**config.mk**
```make
export PLATFORM = asap7
export DESIGN_NAME = bouncing_box_renderer
export DESIGN_NICKNAME = d
export VERILOG_FILES = /design/src/rtl/bouncing_box_renderer.sv
export SDC_FILE = /design/constraint.sdc
export NUM_CORES = 1
export LEC_CHECK = 0
export BUFFER_PORTS_ARGS = -buffer_cell BUFx2_ASAP7_75t_R
export CAP_MARGIN = 10
export CORE_MARGIN = 1
export CORE_UTILIZATION = 60
export CORNER = WC
export CTS_BUF_LIST = BUFx4_ASAP7_75t_R BUFx8_ASAP7_75t_R
export DETAILED_ROUTE_END_ITERATION = 16
export MAX_ROUTING_LAYER = M5
export PLACE_DENSITY = 0.85
export SYNTH_ARGS = -nofsm -noshare
export SYNTH_HDL_FRONTEND = slang
export SYNTH_SLANG_ARGS = --single-unit
```
**constraint.sdc**
```tcl
# times in ps, capacitances in fF
create_clock -name clk_25mhz -period 1550 [get_ports clk_25mhz]
set_input_delay 77.5 -clock clk_25mhz [delete_from_list [all_inputs] [get_ports clk_25mhz]]
set_output_delay 77.5 -clock clk_25mhz [all_outputs]
set_load 1 [all_outputs]
```
**src/rtl/bouncing_box_renderer.sv**
```systemverilog
// -----------------------------------------------------------------------------
// bouncing_box_renderer
//
// Pixel-colour source that sits just upstream of the VGA driver. It draws a
// solid rectangle over a background colour. Once per frame it moves the
// rectangle one step, bounces it off the screen edges, counts the bounces and
// flashes the rectangle for a few frames after each bounce.
//
// Ports:
//   clk_25mhz    in   1   pixel clock
//   reset        in   1   synchronous, active-high
//   pixel_x      in  10   x of the pixel being drawn
//   pixel_y      in  10   y of the pixel being drawn
//   active       in   1   high during the visible area
//   move_en      in   1   high: rectangle moves each frame; low: frozen
//   bg_color     in   8   background colour (RRRGGGBB)
//   color_out    out  8   registered pixel colour (one cycle latency)
//   frame_tick   out  1   one-cycle pulse once per frame
//   box_x        out 10   rectangle left edge
//   box_y        out 10   rectangle top edge
//   bounce_count out  8   total bounces, wraps at 256
// -----------------------------------------------------------------------------
module bouncing_box_renderer #(
  parameter int          H_ACTIVE     = 640,
  parameter int          V_ACTIVE     = 480,
  parameter int          BOX_W        = 32,
  parameter int          BOX_H        = 32,
  parameter int          STEP         = 2,
  parameter logic [7:0]  BOX_COLOR    = 8'hE0,
  parameter logic [7:0]  FLASH_COLOR  = 8'hFF,
  parameter int          FLASH_FRAMES = 8
) (
  input  logic       clk_25mhz,
  input  logic       reset,
  input  logic [9:0] pixel_x,
  input  logic [9:0] pixel_y,
  input  logic       active,
  input  logic       move_en,
  input  logic [7:0] bg_color,
  output logic [7:0] color_out,
  output logic       frame_tick,
  output logic [9:0] box_x,
  output logic [9:0] box_y,
  output logic [7:0] bounce_count
);

  // All position arithmetic is done 11 bits wide so sums never wrap.
  localparam logic [10:0] X_MAX      = 11'(H_ACTIVE - BOX_W);
  localparam logic [10:0] Y_MAX      = 11'(V_ACTIVE - BOX_H);
  localparam logic [10:0] STEP_W     = 11'(STEP);
  localparam logic [10:0] BOX_W_W    = 11'(BOX_W);
  localparam logic [10:0] BOX_H_W    = 11'(BOX_H);
  localparam logic [9:0]  X_INIT     = 10'((H_ACTIVE - BOX_W) / 2);
  localparam logic [9:0]  Y_INIT     = 10'((V_ACTIVE - BOX_H) / 2);
  localparam logic [9:0]  LAST_X     = 10'(H_ACTIVE - 1);
  localparam logic [9:0]  LAST_Y     = 10'(V_ACTIVE - 1);
  localparam logic [7:0]  FLASH_INIT = 8'(FLASH_FRAMES);

  logic [7:0] color_q, color_d;
  logic       frame_tick_q, frame_tick_d;
  logic       detect_q, detect_d;
  logic [9:0] box_x_q, box_x_d;
  logic [9:0] box_y_q, box_y_d;
  logic       dir_x_q, dir_x_d;   // 1 = moving right
  logic       dir_y_q, dir_y_d;   // 1 = moving down
  logic [7:0] bounce_count_q, bounce_count_d;
  logic [7:0] flash_q, flash_d;

  logic        detect;
  logic        in_box;
  logic [10:0] x_sum, y_sum;
  logic [9:0]  step_x, step_y;
  logic        step_dir_x, step_dir_y;
  logic        hit_x, hit_y;
  logic        bounce;

  // Last visible pixel of the frame; the tick fires on its rising edge only so
  // a held input produces a single pulse until the condition drops again.
  always_comb begin
    detect       = active && (pixel_x == LAST_X) && (pixel_y == LAST_Y);
    detect_d     = detect;
    frame_tick_d = detect && !detect_q;
  end

  // Colour for the pixel currently presented, registered at the next edge.
  always_comb begin
    in_box = ({1'b0, pixel_x} >= {1'b0, box_x_q}) &&
             ({1'b0, pixel_x} <  ({1'b0, box_x_q} + BOX_W_W)) &&
             ({1'b0, pixel_y} >= {1'b0, box_y_q}) &&
             ({1'b0, pixel_y} <  ({1'b0, box_y_q} + BOX_H_W));
    if (!active) begin
      color_d = 8'h00;
    end else if (in_box) begin
      color_d = (flash_q != 8'd0) ? FLASH_COLOR : BOX_COLOR;
    end else begin
      color_d = bg_color;
    end
  end

  // Candidate next position per axis, with clamping against the screen edge
  // so the rectangle never leaves the visible area.
  always_comb begin
    x_sum      = {1'b0, box_x_q} + STEP_W;
    step_x     = box_x_q;
    step_dir_x = dir_x_q;
    hit_x      = 1'b0;
    if (dir_x_q) begin
      if (x_sum >= X_MAX) begin
        step_x     = X_MAX[9:0];
        step_dir_x = 1'b0;
        hit_x      = 1'b1;
      end else begin
        step_x = x_sum[9:0];
      end
    end else begin
      if ({1'b0, box_x_q} <= STEP_W) begin
        step_x     = 10'd0;
        step_dir_x = 1'b1;
        hit_x      = 1'b1;
      end else begin
        step_x = box_x_q - STEP_W[9:0];
      end
    end

    y_sum      = {1'b0, box_y_q} + STEP_W;
    step_y     = box_y_q;
    step_dir_y = dir_y_q;
    hit_y      = 1'b0;
    if (dir_y_q) begin
      if (y_sum >= Y_MAX) begin
        step_y     = Y_MAX[9:0];
        step_dir_y = 1'b0;
        hit_y      = 1'b1;
      end else begin
        step_y = y_sum[9:0];
      end
    end else begin
      if ({1'b0, box_y_q} <= STEP_W) begin
        step_y     = 10'd0;
        step_dir_y = 1'b1;
        hit_y      = 1'b1;
      end else begin
        step_y = box_y_q - STEP_W[9:0];
      end
    end
  end

  // Frame update happens at the edge that ends the tick cycle, so the new
  // position is first drawn in the following frame. The flash counter keeps
  // running when frozen; a corner hit still counts as a single bounce.
  always_comb begin
    box_x_d        = box_x_q;
    box_y_d        = box_y_q;
    dir_x_d        = dir_x_q;
    dir_y_d        = dir_y_q;
    bounce_count_d = bounce_count_q;
    flash_d        = flash_q;
    bounce         = move_en && (hit_x || hit_y);
    if (frame_tick_q) begin
      if (move_en) begin
        box_x_d = step_x;
        box_y_d = step_y;
        dir_x_d = step_dir_x;
        dir_y_d = step_dir_y;
      end
      if (bounce) begin
        bounce_count_d = bounce_count_q + 8'd1;
        flash_d        = FLASH_INIT;
      end else if (flash_q != 8'd0) begin
        flash_d = flash_q - 8'd1;
      end
    end
  end

  always_ff @(posedge clk_25mhz) begin
    if (reset) begin
      color_q        <= 8'h00;
      frame_tick_q   <= 1'b0;
      detect_q       <= 1'b0;
      box_x_q        <= X_INIT;
      box_y_q        <= Y_INIT;
      dir_x_q        <= 1'b1;
      dir_y_q        <= 1'b1;
      bounce_count_q <= 8'd0;
      flash_q        <= 8'd0;
    end else begin
      color_q        <= color_d;
      frame_tick_q   <= frame_tick_d;
      detect_q       <= detect_d;
      box_x_q        <= box_x_d;
      box_y_q        <= box_y_d;
      dir_x_q        <= dir_x_d;
      dir_y_q        <= dir_y_d;
      bounce_count_q <= bounce_count_d;
      flash_q        <= flash_d;
    end
  end

  assign color_out    = color_q;
  assign frame_tick   = frame_tick_q;
  assign box_x        = box_x_q;
  assign box_y        = box_y_q;
  assign bounce_count = bounce_count_q;

endmodule
```
==> results of run 1 <==
path summary, 6_finish.rpt:
check / from / end / slack [ps] / depth (start not counted)
setup / recovery: box_y[4] / bounce_count[5] / 889 / 8
setup reg to reg: box_y[4] / bounce_count[5] / 889 / 8
hold reg to reg: flash_q[7] / flash_q[7] / 80 / 1
hold / removal: bg_color[0] / color_out[0] / 24 / 2
sequential cells by signal, summed over array words and instances (netlist names):
register / count
box_x: 9
box_y: 9
bounce_count: 8
color_out: 8
flash_q: 8
detect_q: 1
dir_x_q: 1
dir_y_q: 1
frame_tick: 1
synth_stat cells, types with 11 or more instances:
library cell | number | area share (%)
INVx1 | 66 | 5.5
DFFHQNx1 | 46 | 26
AO21x1 | 38 | 6.4
BUFx2 | 36 | 5.0
OA21x2 | 36 | 7.0
AND3x1 | 28 | 4.7
AND2x2 | 21 | 3.5
OA211x2 | 21 | 4.7
NAND2x1 | 18 | 3.0
OR3x1 | 16 | 2.7
AO32x1 | 13 | 2.9
NOR2x1 | 13 | 2.2
OAI21x1 | 13 | 2.9
AND4x1 | 11 | 2.1
stage by stage:
stage / utilization, % / total power, W / cells / worst slack (ps)
final: 66.9 / 0.0000534 / 565 / 889
after global routing: 66.9 / 0.0000546 / 565 / 873
after CTS: 66.9 / 0.0000534 / 565 / 893
after detailed placement: 66.0 / 0.0000394 / 557 / 897
after global placement: 66.0 / 0.0000393 / 557 / 902
after floorplan: - / 0.0000370 / 460 / 948
power by group:
part | total (W) | internal (W) | leakage (nW) | switching [W]
combinational | 0.00000965 | 0.00000468 | 648 | 0.00000432
sequential | 0.0000286 | 0.0000280 | 124 | 0.000000498
clock | 0.0000151 | 0.00000595 | 12.4 | 0.00000917
total | 0.0000534 | 0.0000386 | 784 | 0.0000140
cell type report:
class	count	area (sq um)	share of cell area [%]
repair buffers	67	4.88	8.57
inverters	66	2.89	5.06
flip-flops and latches	46	13.4	23.5
clock buffers	6	0.612	1.07
multi-input cells	308	33.0	57.9
tie cells	2	0.0875	0.153
clock inverters	2	0.160	0.281
well taps	68	1.98	3.48
worst max-delay path, stage by stage, from the launching register on:
cell and delay [ps]:
DFFHQNx1 137, OR4x1 96, OA21x2 55, OA211x2 72
OA21x2 59, OR4x1 90, OR4x1 77, XNOR2x1 24
AND2x4 30
per-layer routing:
metal  part of all wire (%)  up-vias
M7                        0        -
M6                        0        0
M5                      4.1        0
M4                      9.6       53
M3                       50      279
M2                       36     2290
M1                        -     1701
cell families (layout without fill, tap and decap cells):
family          Yosys count  count (layout)  synth area share [%]
compound gates          163             163                  36.2
simple gates            132             132                  23.1
buf+inv                 104             141                  11.1
flops                    46              46                  25.7
xor+xnor                  9               9                  2.82
fa+ha+maj                 4               4                  1.00
other cells               1               2                0.0837
cells in the final DEF (no fill, tap or decap), types with 4 or more instances in the layout:
cell type / Yosys / routed
OA22x2: 5 / 5
NAND2x1: 18 / 18
INVx1: 66 / 66
OAI21x1: 13 / 13
AOI21x1: 8 / 8
DFFHQNx1: 46 / 46
OA21x2: 36 / 36
AND3x1: 28 / 28
AO21x1: 38 / 38
AO32x1: 13 / 13
AOI211x1: 4 / 4
AO221x1: 7 / 7
MAJx2: 4 / 4
BUFx4: 0 / 6
AND2x2: 21 / 21
NOR2x1: 13 / 13
OR3x1: 16 / 16
AO22x1: 6 / 6
BUFx2: 36 / 67
AND4x1: 11 / 11
OR4x1: 10 / 10
XNOR2x2: 4 / 4
OA211x2: 21 / 21
OR2x2: 10 / 10
==> results.toml, run 1 <==
[sta]
fin_hold_ws_ps = 23.7
worst_pin_slew_ps = 261
post-route-min-period_ps = 661
hold_violations = 0
max-slew-margin-rel_pct = 18.4
clock-skew-final_ps = 5.21
tns_ps = 0
rsz0062_at_grt = "false"
finalMaxSlewViolations = 0
setup_viol = 0
max_freq_ghz = 1.51
period_share_pct = 42.6

[yosys]
yosysSeqAreaShare_pct = 25.7
postSynthCellCount = 459
async_flop_share_pct = 0
synthDistinctLibCells = 37
synth_area_sq_um = 52.3
synth.avg_cell_area_sq_um = 0.114
ys_seq_elements = 46
yosysWarnings = 1
synth_ff_type = "DFFHQNx1"

[clock_network]
clk_path_buf_depth = 2
cts-htree-levels = 2
root_buffer = "BUFx4"
cts_buffers = 5
clock_latency_ps = 84
cts_setup_buffers = 0
clk_pin_slew_worst_paths_ps = 42
clock-sinks = 46
ctsHoldBuffers = 0
tritoncts = "done"
cts-resized-gates = 0

[global_routing]
grt_max_degree = 23
grt.overflow.total = 0
grt_use_m2_pct = 22.9
grt_pass1_wl_um = 1730
grt_pass1_vias = 3941
grt-busiest-layer = "M2"
track_usage_pct = 13.3
m3_usage_pct = 21.1
gr-usage-m4_pct = 2.22

[detailed_routing]
drc_errors = 0
wl_m2_um = 386
drtPass1Iterations = 4
drt-initial-drc-count = 144
dr_wl_m3_um = 540
wl_um = 1080
viasPerCell = 7.65
wl_per_cell_um = 1.90
wl_m4_um = 103
final_antenna_net_count = 0
vias = 4323

[hold_path]
hp-class = "in -> reg"

[outcome]
status = "finished, final reports clean"

[place]
post_dp_cell_area_sq_um = 56.2
place.gp.congestion = 0.654
dp_hpwl_um = 818
port_buffers = 66

[die]
core_sq_um = 85.3
num_rows = 34
design.die.area_sq_um = 128
ioPinCount = 69
initial_utilization_pct = 61.3
dieHeight_um = 11.3
die_x_um = 11.3

[worst_setup_path]
crit_required_ps = 1615
cp_max_fo = 13
crit_path_end_kind = "flip-flop"
cp.arrival_ps = 726
critical_path_class = "reg -> reg"
critPathLaunchType = "flip-flop"

[job]
drv_cap = 0

[cells_and_area]
fill_cells = 462
final_nets = 528
drive_gt1_share_pct = 37.6
diodes = 0
synthToLayoutAreaGrowth_pct = 9.12
design_area_sq_um = 57.0

[pwr]
vdd_drop_max_uv = 423
p_leak_nw = 784
power-per-cell-area_nw_per_um2 = 936
No activity file was read; power rests on OpenSTA's default activity.
==> run 2: changes to the inputs <==
--- a/config.mk
+++ b/config.mk
@@ -5,6 +5,7 @@
 export SDC_FILE = /design/constraint.sdc
 export NUM_CORES = 1
 export LEC_CHECK = 0
+export ABC_AREA = 1
 export BUFFER_PORTS_ARGS = -buffer_cell BUFx2_ASAP7_75t_R
 export CAP_MARGIN = 10
 export CORE_MARGIN = 1
@@ -13,7 +14,7 @@
 export CTS_BUF_LIST = BUFx4_ASAP7_75t_R BUFx8_ASAP7_75t_R
 export DETAILED_ROUTE_END_ITERATION = 16
 export MAX_ROUTING_LAYER = M5
-export PLACE_DENSITY = 0.85
+export PLACE_DENSITY = 0.84
 export SYNTH_ARGS = -nofsm -noshare
 export SYNTH_HDL_FRONTEND = slang
 export SYNTH_SLANG_ARGS = --single-unit
==> constraint.sdc (replaced) <==
# times in ps, capacitances in fF
create_clock -name clk_25mhz -period 683 [get_ports clk_25mhz]
set_input_delay 34.15 -clock clk_25mhz [delete_from_list [all_inputs] [get_ports clk_25mhz]]
set_output_delay 34.15 -clock clk_25mhz [all_outputs]
set_load 1 [all_outputs]
==> results.toml, run 2 <==
[clock_network]
cts_setup_buffers = 0
root_buffer = "BUFx4"
cts-htree-levels = 2
tritoncts = "done"
clk_pin_slew_worst_paths_ps = 41
cts_buffers = 5
clock-sinks = 46
ctsHoldBuffers = 16
clk_path_buf_depth = 2
cts-resized-gates = 0
clock_latency_ps = 84

[cells_and_area]
design_area_sq_um = 66.9
final_nets = 628
layout_common_cells = "BUFx2 (94), INVx1 (76), NAND2x1 (56)"
drive_gt1_share_pct = 34.5
diodes = 0
final_common_cell = "BUFx2"
synthToLayoutAreaGrowth_pct = 11.8

[global_routing]
grt.overflow.total = 0
track_usage_pct = 12.8
grt_pass1_vias = 4307
grt_pass1_wl_um = 1940
grt_max_degree = 28

[pwr]
intPower_w = 0.0000822
power.share.combinational_pct = 14.7
power-per-cell-area_nw_per_um2 = 1700
vdd_drop_max_uv = 1010
seqPwrFrac_pct = 55.5
p_leak_nw = 903
p_total_w = 0.000114
p_sw_share_pct = 26.8
clockPowerShare_pct = 29.8
p_sw_w = 0.0000305

[die]
core_sq_um = 96.6
dieHeight_um = 12.0
num_rows = 36
ioPinCount = 69
design.die.area_sq_um = 144
die_x_um = 12.0
initial_utilization_pct = 62.0

[yosys]
synth_area_sq_um = 59.8
postSynthCellCount = 520
synth_top_cell_by_area = "DFFHQNx1"
synth_top_area_share_pct = 22.4
yosysWarnings = 1
synthDistinctLibCells = 40
yosysSeqAreaShare_pct = 22.4
async_flop_share_pct = 0
synth.avg_cell_area_sq_um = 0.115
synth_ff_type = "DFFHQNx1"
yosys-top-cells-area = "DFFHQNx1 (22%), AOI21x1 (9.7%), NAND2x1 (8.2%), XOR2x2 (7.5%), AO21x1 (5.8%)"
netlist_top_cells_count = "INVx1 (76), NAND2x1 (56), AOI21x1 (50), DFFHQNx1 (46), AO21x1 (40)"
yosysMostFrequentCell = "INVx1"
ys_seq_elements = 46

[sta]
setup_viol = 0
tns_ps = 0
rsz0062_at_grt = "false"
fin_hold_ws_ps = 8.64
finalMaxSlewViolations = 0
setup_ws_ps = 42.6
worst_pin_slew_ps = 215
period_share_pct = 93.8
hold_violations = 0
post-route-min-period_ps = 640
max-slew-margin-rel_pct = 32.7
max_freq_ghz = 1.56
clock-skew-final_ps = 5.08

[worst_setup_path]
crit_family = "compound AO/OA/AOI/OAI gates"
critPathLaunchType = "flip-flop"
crit_path_end_kind = "flip-flop"
worstPathCellList = "NOR2x2 -> NAND2x2 -> NOR2x2 -> AOI21x1 -> AOI21x1 -> OAI21x1 -> INVx2 -> OAI21x1 -> BUFx3 -> NAND3x1 -> AOI21x1"
cp_max_fo = 8
path_common_cell = "AOI21x1"
cp.arrival_ps = 700
cpMaxStageDelayCell = "DFFHQNx1"
crit_required_ps = 742
cp.buffers_inverters = 2
crit_path_max_incr_delay_ps = 140
critical_path_class = "reg -> reg"

[place]
port_buffers = 66
post_dp_cell_area_sq_um = 65.0
post-place-ws_ps = 52.8
dp_hpwl_um = 921
place.gp.congestion = 0.604

[detailed_routing]
final_antenna_net_count = 0
vias = 4424
drtPass1Iterations = 4
wl_um = 1150
viasPerCell = 6.61
drt-initial-drc-count = 69
wl_per_cell_um = 1.72
drc_errors = 0

[hold_path]
hp-class = "in -> reg"

[job]
drv_cap = 0

[outcome]
status = "finished, final reports clean"
run 2: changes by cell type after synthesis, sizes merged, moves of 13 or more:
cell	delta
NAND2	+44
AOI21	+42
NOR2	+30
XOR2	+25
INV	+23
OA21	-18
OA211	-18
AND3	-15
AO32	-13
NAND3	+13
OAI21	+13
run 2: kinds of logic (layout without fill, tap and decap cells):
| logic type | Yosys count | in the layout | synth area share (%) |
|---|---|---|---|
| buffers and inverters | 116 | 192 | 11.5 |
| other | 1 | 2 | 0.0731 |
| XOR/XNOR | 30 | 30 | 8.04 |
| adder cells (fa/ha/maj) | 1 | 1 | 0.219 |
| flip-flops | 46 | 46 | 22.4 |
| AND/OR/NAND/NOR | 174 | 174 | 29.4 |
| AO/OA/AOI/OAI | 152 | 152 | 28.3 |
run 2: worst paths after layout:
path              slack, ps  cells past startpoint          to      from
hold reg to reg          80                      1  frame_tick  detect_q
hold / removal            9                      3    detect_q    active
setup / recovery         43                     11  flash_q[2]  box_y[6]
setup reg to reg         43                     11  flash_q[2]  box_y[6]
run 2: final cells by class:
type / instances / area [sq um]
Timing Repair Buffer: 95 / 6.94
Clock inverter: 3 / 0.248
Multi-Input combinational cell: 357 / 39.5
Sequential cell: 46 / 13.4
Tie cell: 2 / 0.0875
Tap cell: 72 / 2.10
Clock buffer: 5 / 0.510
Inverter: 89 / 4.14
Fill cell: 539 / 29.7
run 2: worst min-delay path, stage by stage:
cell and delay [ps]:
BUFx2 23, AND2x2 30, AND4x1 29
run 2: per-layer routing:
layer	wire [um]	track usage (%)	up-vias	part of all wire, %
M1	-	-	1821	-
M2	437	22.6	2331	38
M3	584	21.1	230	51
M4	98	2.01	42	8.5
M5	29	1.82	0	2.5
M6	0	-	0	0
M7	0	-	-	0
run 2: power groups by stage:
stage | Combinational (W) | Clock [W] | Sequential [W]
after floorplan | 0.0000108 | 0 | 0.0000657
after global placement | 0.0000153 | 0 | 0.0000657
after detailed placement | 0.0000156 | 0 | 0.0000657
after CTS | 0.0000168 | 0.0000342 | 0.0000630
after global routing | 0.0000177 | 0.0000358 | 0.0000630
final | 0.0000167 | 0.0000338 | 0.0000630
run 2: metrics by stage:
| stage | util (%) | cells |
|---|---|---|
| floorplan | - | 521 |
| global placement | 67.3 | 645 |
| detailed placement | 67.3 | 645 |
| CTS | 69.3 | 669 |
| global route | 69.3 | 669 |
| finish | 69.3 | 669 |
==> run 3: changes to the inputs <==
--- a/config.mk
+++ b/config.mk
@@ -9,12 +9,12 @@
 export BUFFER_PORTS_ARGS = -buffer_cell BUFx2_ASAP7_75t_R
 export CAP_MARGIN = 10
 export CORE_MARGIN = 1
-export CORE_UTILIZATION = 60
+export CORE_UTILIZATION = 45
 export CORNER = WC
 export CTS_BUF_LIST = BUFx4_ASAP7_75t_R BUFx8_ASAP7_75t_R
 export DETAILED_ROUTE_END_ITERATION = 16
 export MAX_ROUTING_LAYER = M5
-export PLACE_DENSITY = 0.84
+export PLACE_DENSITY = 0.77
 export SYNTH_ARGS = -nofsm -noshare
 export SYNTH_HDL_FRONTEND = slang
 export SYNTH_SLANG_ARGS = --single-unit
==> results.toml, run 3 (synthesis results as in run 2) <==
[outcome]
status = "finished, final reports clean"

[detailed_routing]
wl_m4_um = 102
drtPass1Iterations = 3
wl_per_cell_um = 1.75
viasPerCell = 6.52
wl_um = 1190
vias = 4438
dr_wl_m3_um = 574
drt-initial-drc-count = 97
drc_errors = 0
wl_m2_um = 470
final_antenna_net_count = 0

[place]
place.gp.congestion = 0.548
post-place-ws_ps = 60.9
post_dp_cell_area_sq_um = 65.4
port_buffers = 66
dp_hpwl_um = 954

[worst_setup_path]
cp.arrival_ps = 691
setup.worst_path.end = "bounce_count[7]"
reg2reg_slack_ps = 52
r2r_cells = 11
cp_max_fo = 7
r2r_start = "box_y[6]"
r2r_end = "bounce_count[7]"
crit_required_ps = 743
crit_path_end_kind = "flip-flop"
critical_path_class = "reg -> reg"
crit_start = "box_y[6]"
critPathLaunchType = "flip-flop"

[global_routing]
grt.overflow.total = 0
grt_pass1_vias = 4283
grt_pass1_wl_um = 1940
track_usage_pct = 10.6
grt_max_degree = 28

[cells_and_area]
final_nets = 628
diodes = 0
layout_common_cells = "BUFx2 (95), INVx1 (76), NAND2x1 (56)"
final_common_cell = "BUFx2"
drive_gt1_share_pct = 34.5
design_area_sq_um = 67.3
fill_cells = 686
synthToLayoutAreaGrowth_pct = 12.4
ff_latch_area_sq_um = 13.4
multiInputGateArea_sq_um = 39.5

[die]
dieHeight_um = 13.5
die_x_um = 13.5
design.die.area_sq_um = 183
core_sq_um = 130
initial_utilization_pct = 45.9
num_rows = 42
ioPinCount = 69

[pwr]
power.share.combinational_pct = 14.5
power-per-cell-area_nw_per_um2 = 1700
vdd_drop_max_uv = 982
intPower_w = 0.0000835
seqPwrFrac_pct = 55.0
p_total_w = 0.000115
p_sw_share_pct = 26.3
p_sw_w = 0.0000302
p_leak_nw = 903
clockPowerShare_pct = 30.5

[sta]
fin_hold_ws_ps = 0.724
finalMaxSlewViolations = 0
max-slew-margin-rel_pct = 30.4
clock-skew-final_ps = 6.73
setup_viol = 0
rsz0062_at_grt = "false"
worst_pin_slew_ps = 223
setup_ws_ps = 52.3
period_share_pct = 92.3
max_freq_ghz = 1.59
hold_violations = 0
tns_ps = 0
post-route-min-period_ps = 631

[clock_network]
clock_latency_ps = 86
ctsHoldBuffers = 15
cts_setup_buffers = 0
clk_pin_slew_worst_paths_ps = 44
cts_buffers = 5
tritoncts = "done"
cts-htree-levels = 2
root_buffer = "BUFx4"
clock-sinks = 46
clk_path_buf_depth = 2
cts-resized-gates = 0

[job]
drv_cap = 0

[hold_path]
hp-class = "in -> reg"
==> run 3: cell types whose count changed in the layout (fill, tap and decap cells not counted), sizes merged <==
cell and change:
BUF +1, INV -1
==> run 3: power by group through the flow <==
stage	combinational [W]	sequential, W	clock (W)
floorplan	0.0000108	0.0000657	0
global placement	0.0000153	0.0000657	0
detailed placement	0.0000155	0.0000657	0
CTS	0.0000167	0.0000630	0.0000352
global route	0.0000176	0.0000630	0.0000372
finish	0.0000167	0.0000630	0.0000349
==> run 3: stage by stage <==
step	std cells	utilization [%]
2_1_floorplan	521	-
3_3_place_gp	658	50.1
3_5_place_dp	658	50.1
4_1_cts	681	51.6
5_1_grt	681	51.6
6_report	681	51.6
==> run 3: worst max-delay path, cell delays in order (launching register included) <==
cell and delay, ps:
DFFHQNx1 141, NOR2x2 49, NAND2x2 47, NOR2x2 33, AOI21x1 40, AOI21x1 39, OAI21x1 40, INVx2 25
OAI21x1 70, BUFx2 76, NAND2x1 25, AOI21x1 19
==> run 3: worst min path at each step <==
stage                startpoint            to  slack, ps  cells after the start
CTS                 bg_color[6]  color_out[6]        0.9                      4
global placement    bg_color[4]  color_out[4]         68                      3
finish              bg_color[6]  color_out[6]        0.7                      4
detailed placement  bg_color[1]  color_out[1]         68                      3
global route        bg_color[6]  color_out[6]        0.8                      4
floorplan           bg_color[0]  color_out[0]         38                      2
==> run 3: metal layers <==
layer / track usage [%] / up-vias / share of wire [%]
M1: - / 1821 / -
M2: 18.9 / 2354 / 39
M3: 16.2 / 216 / 48
M4: 1.79 / 47 / 8.5
M5: 2.56 / 0 / 3.9
M6: - / 0 / 0
M7: - / - / 0
==> run 3: final cells by class <==
type                            instances  area share (%)
Tie cell                                2           0.130
Sequential cell                        46            19.9
Clock buffer                            6           0.910
Multi-Input combinational cell        357            58.7
Tap cell                               84            3.64
Timing Repair Buffer                   95            10.3
Inverter                               89            6.16
Clock inverter                          2           0.238
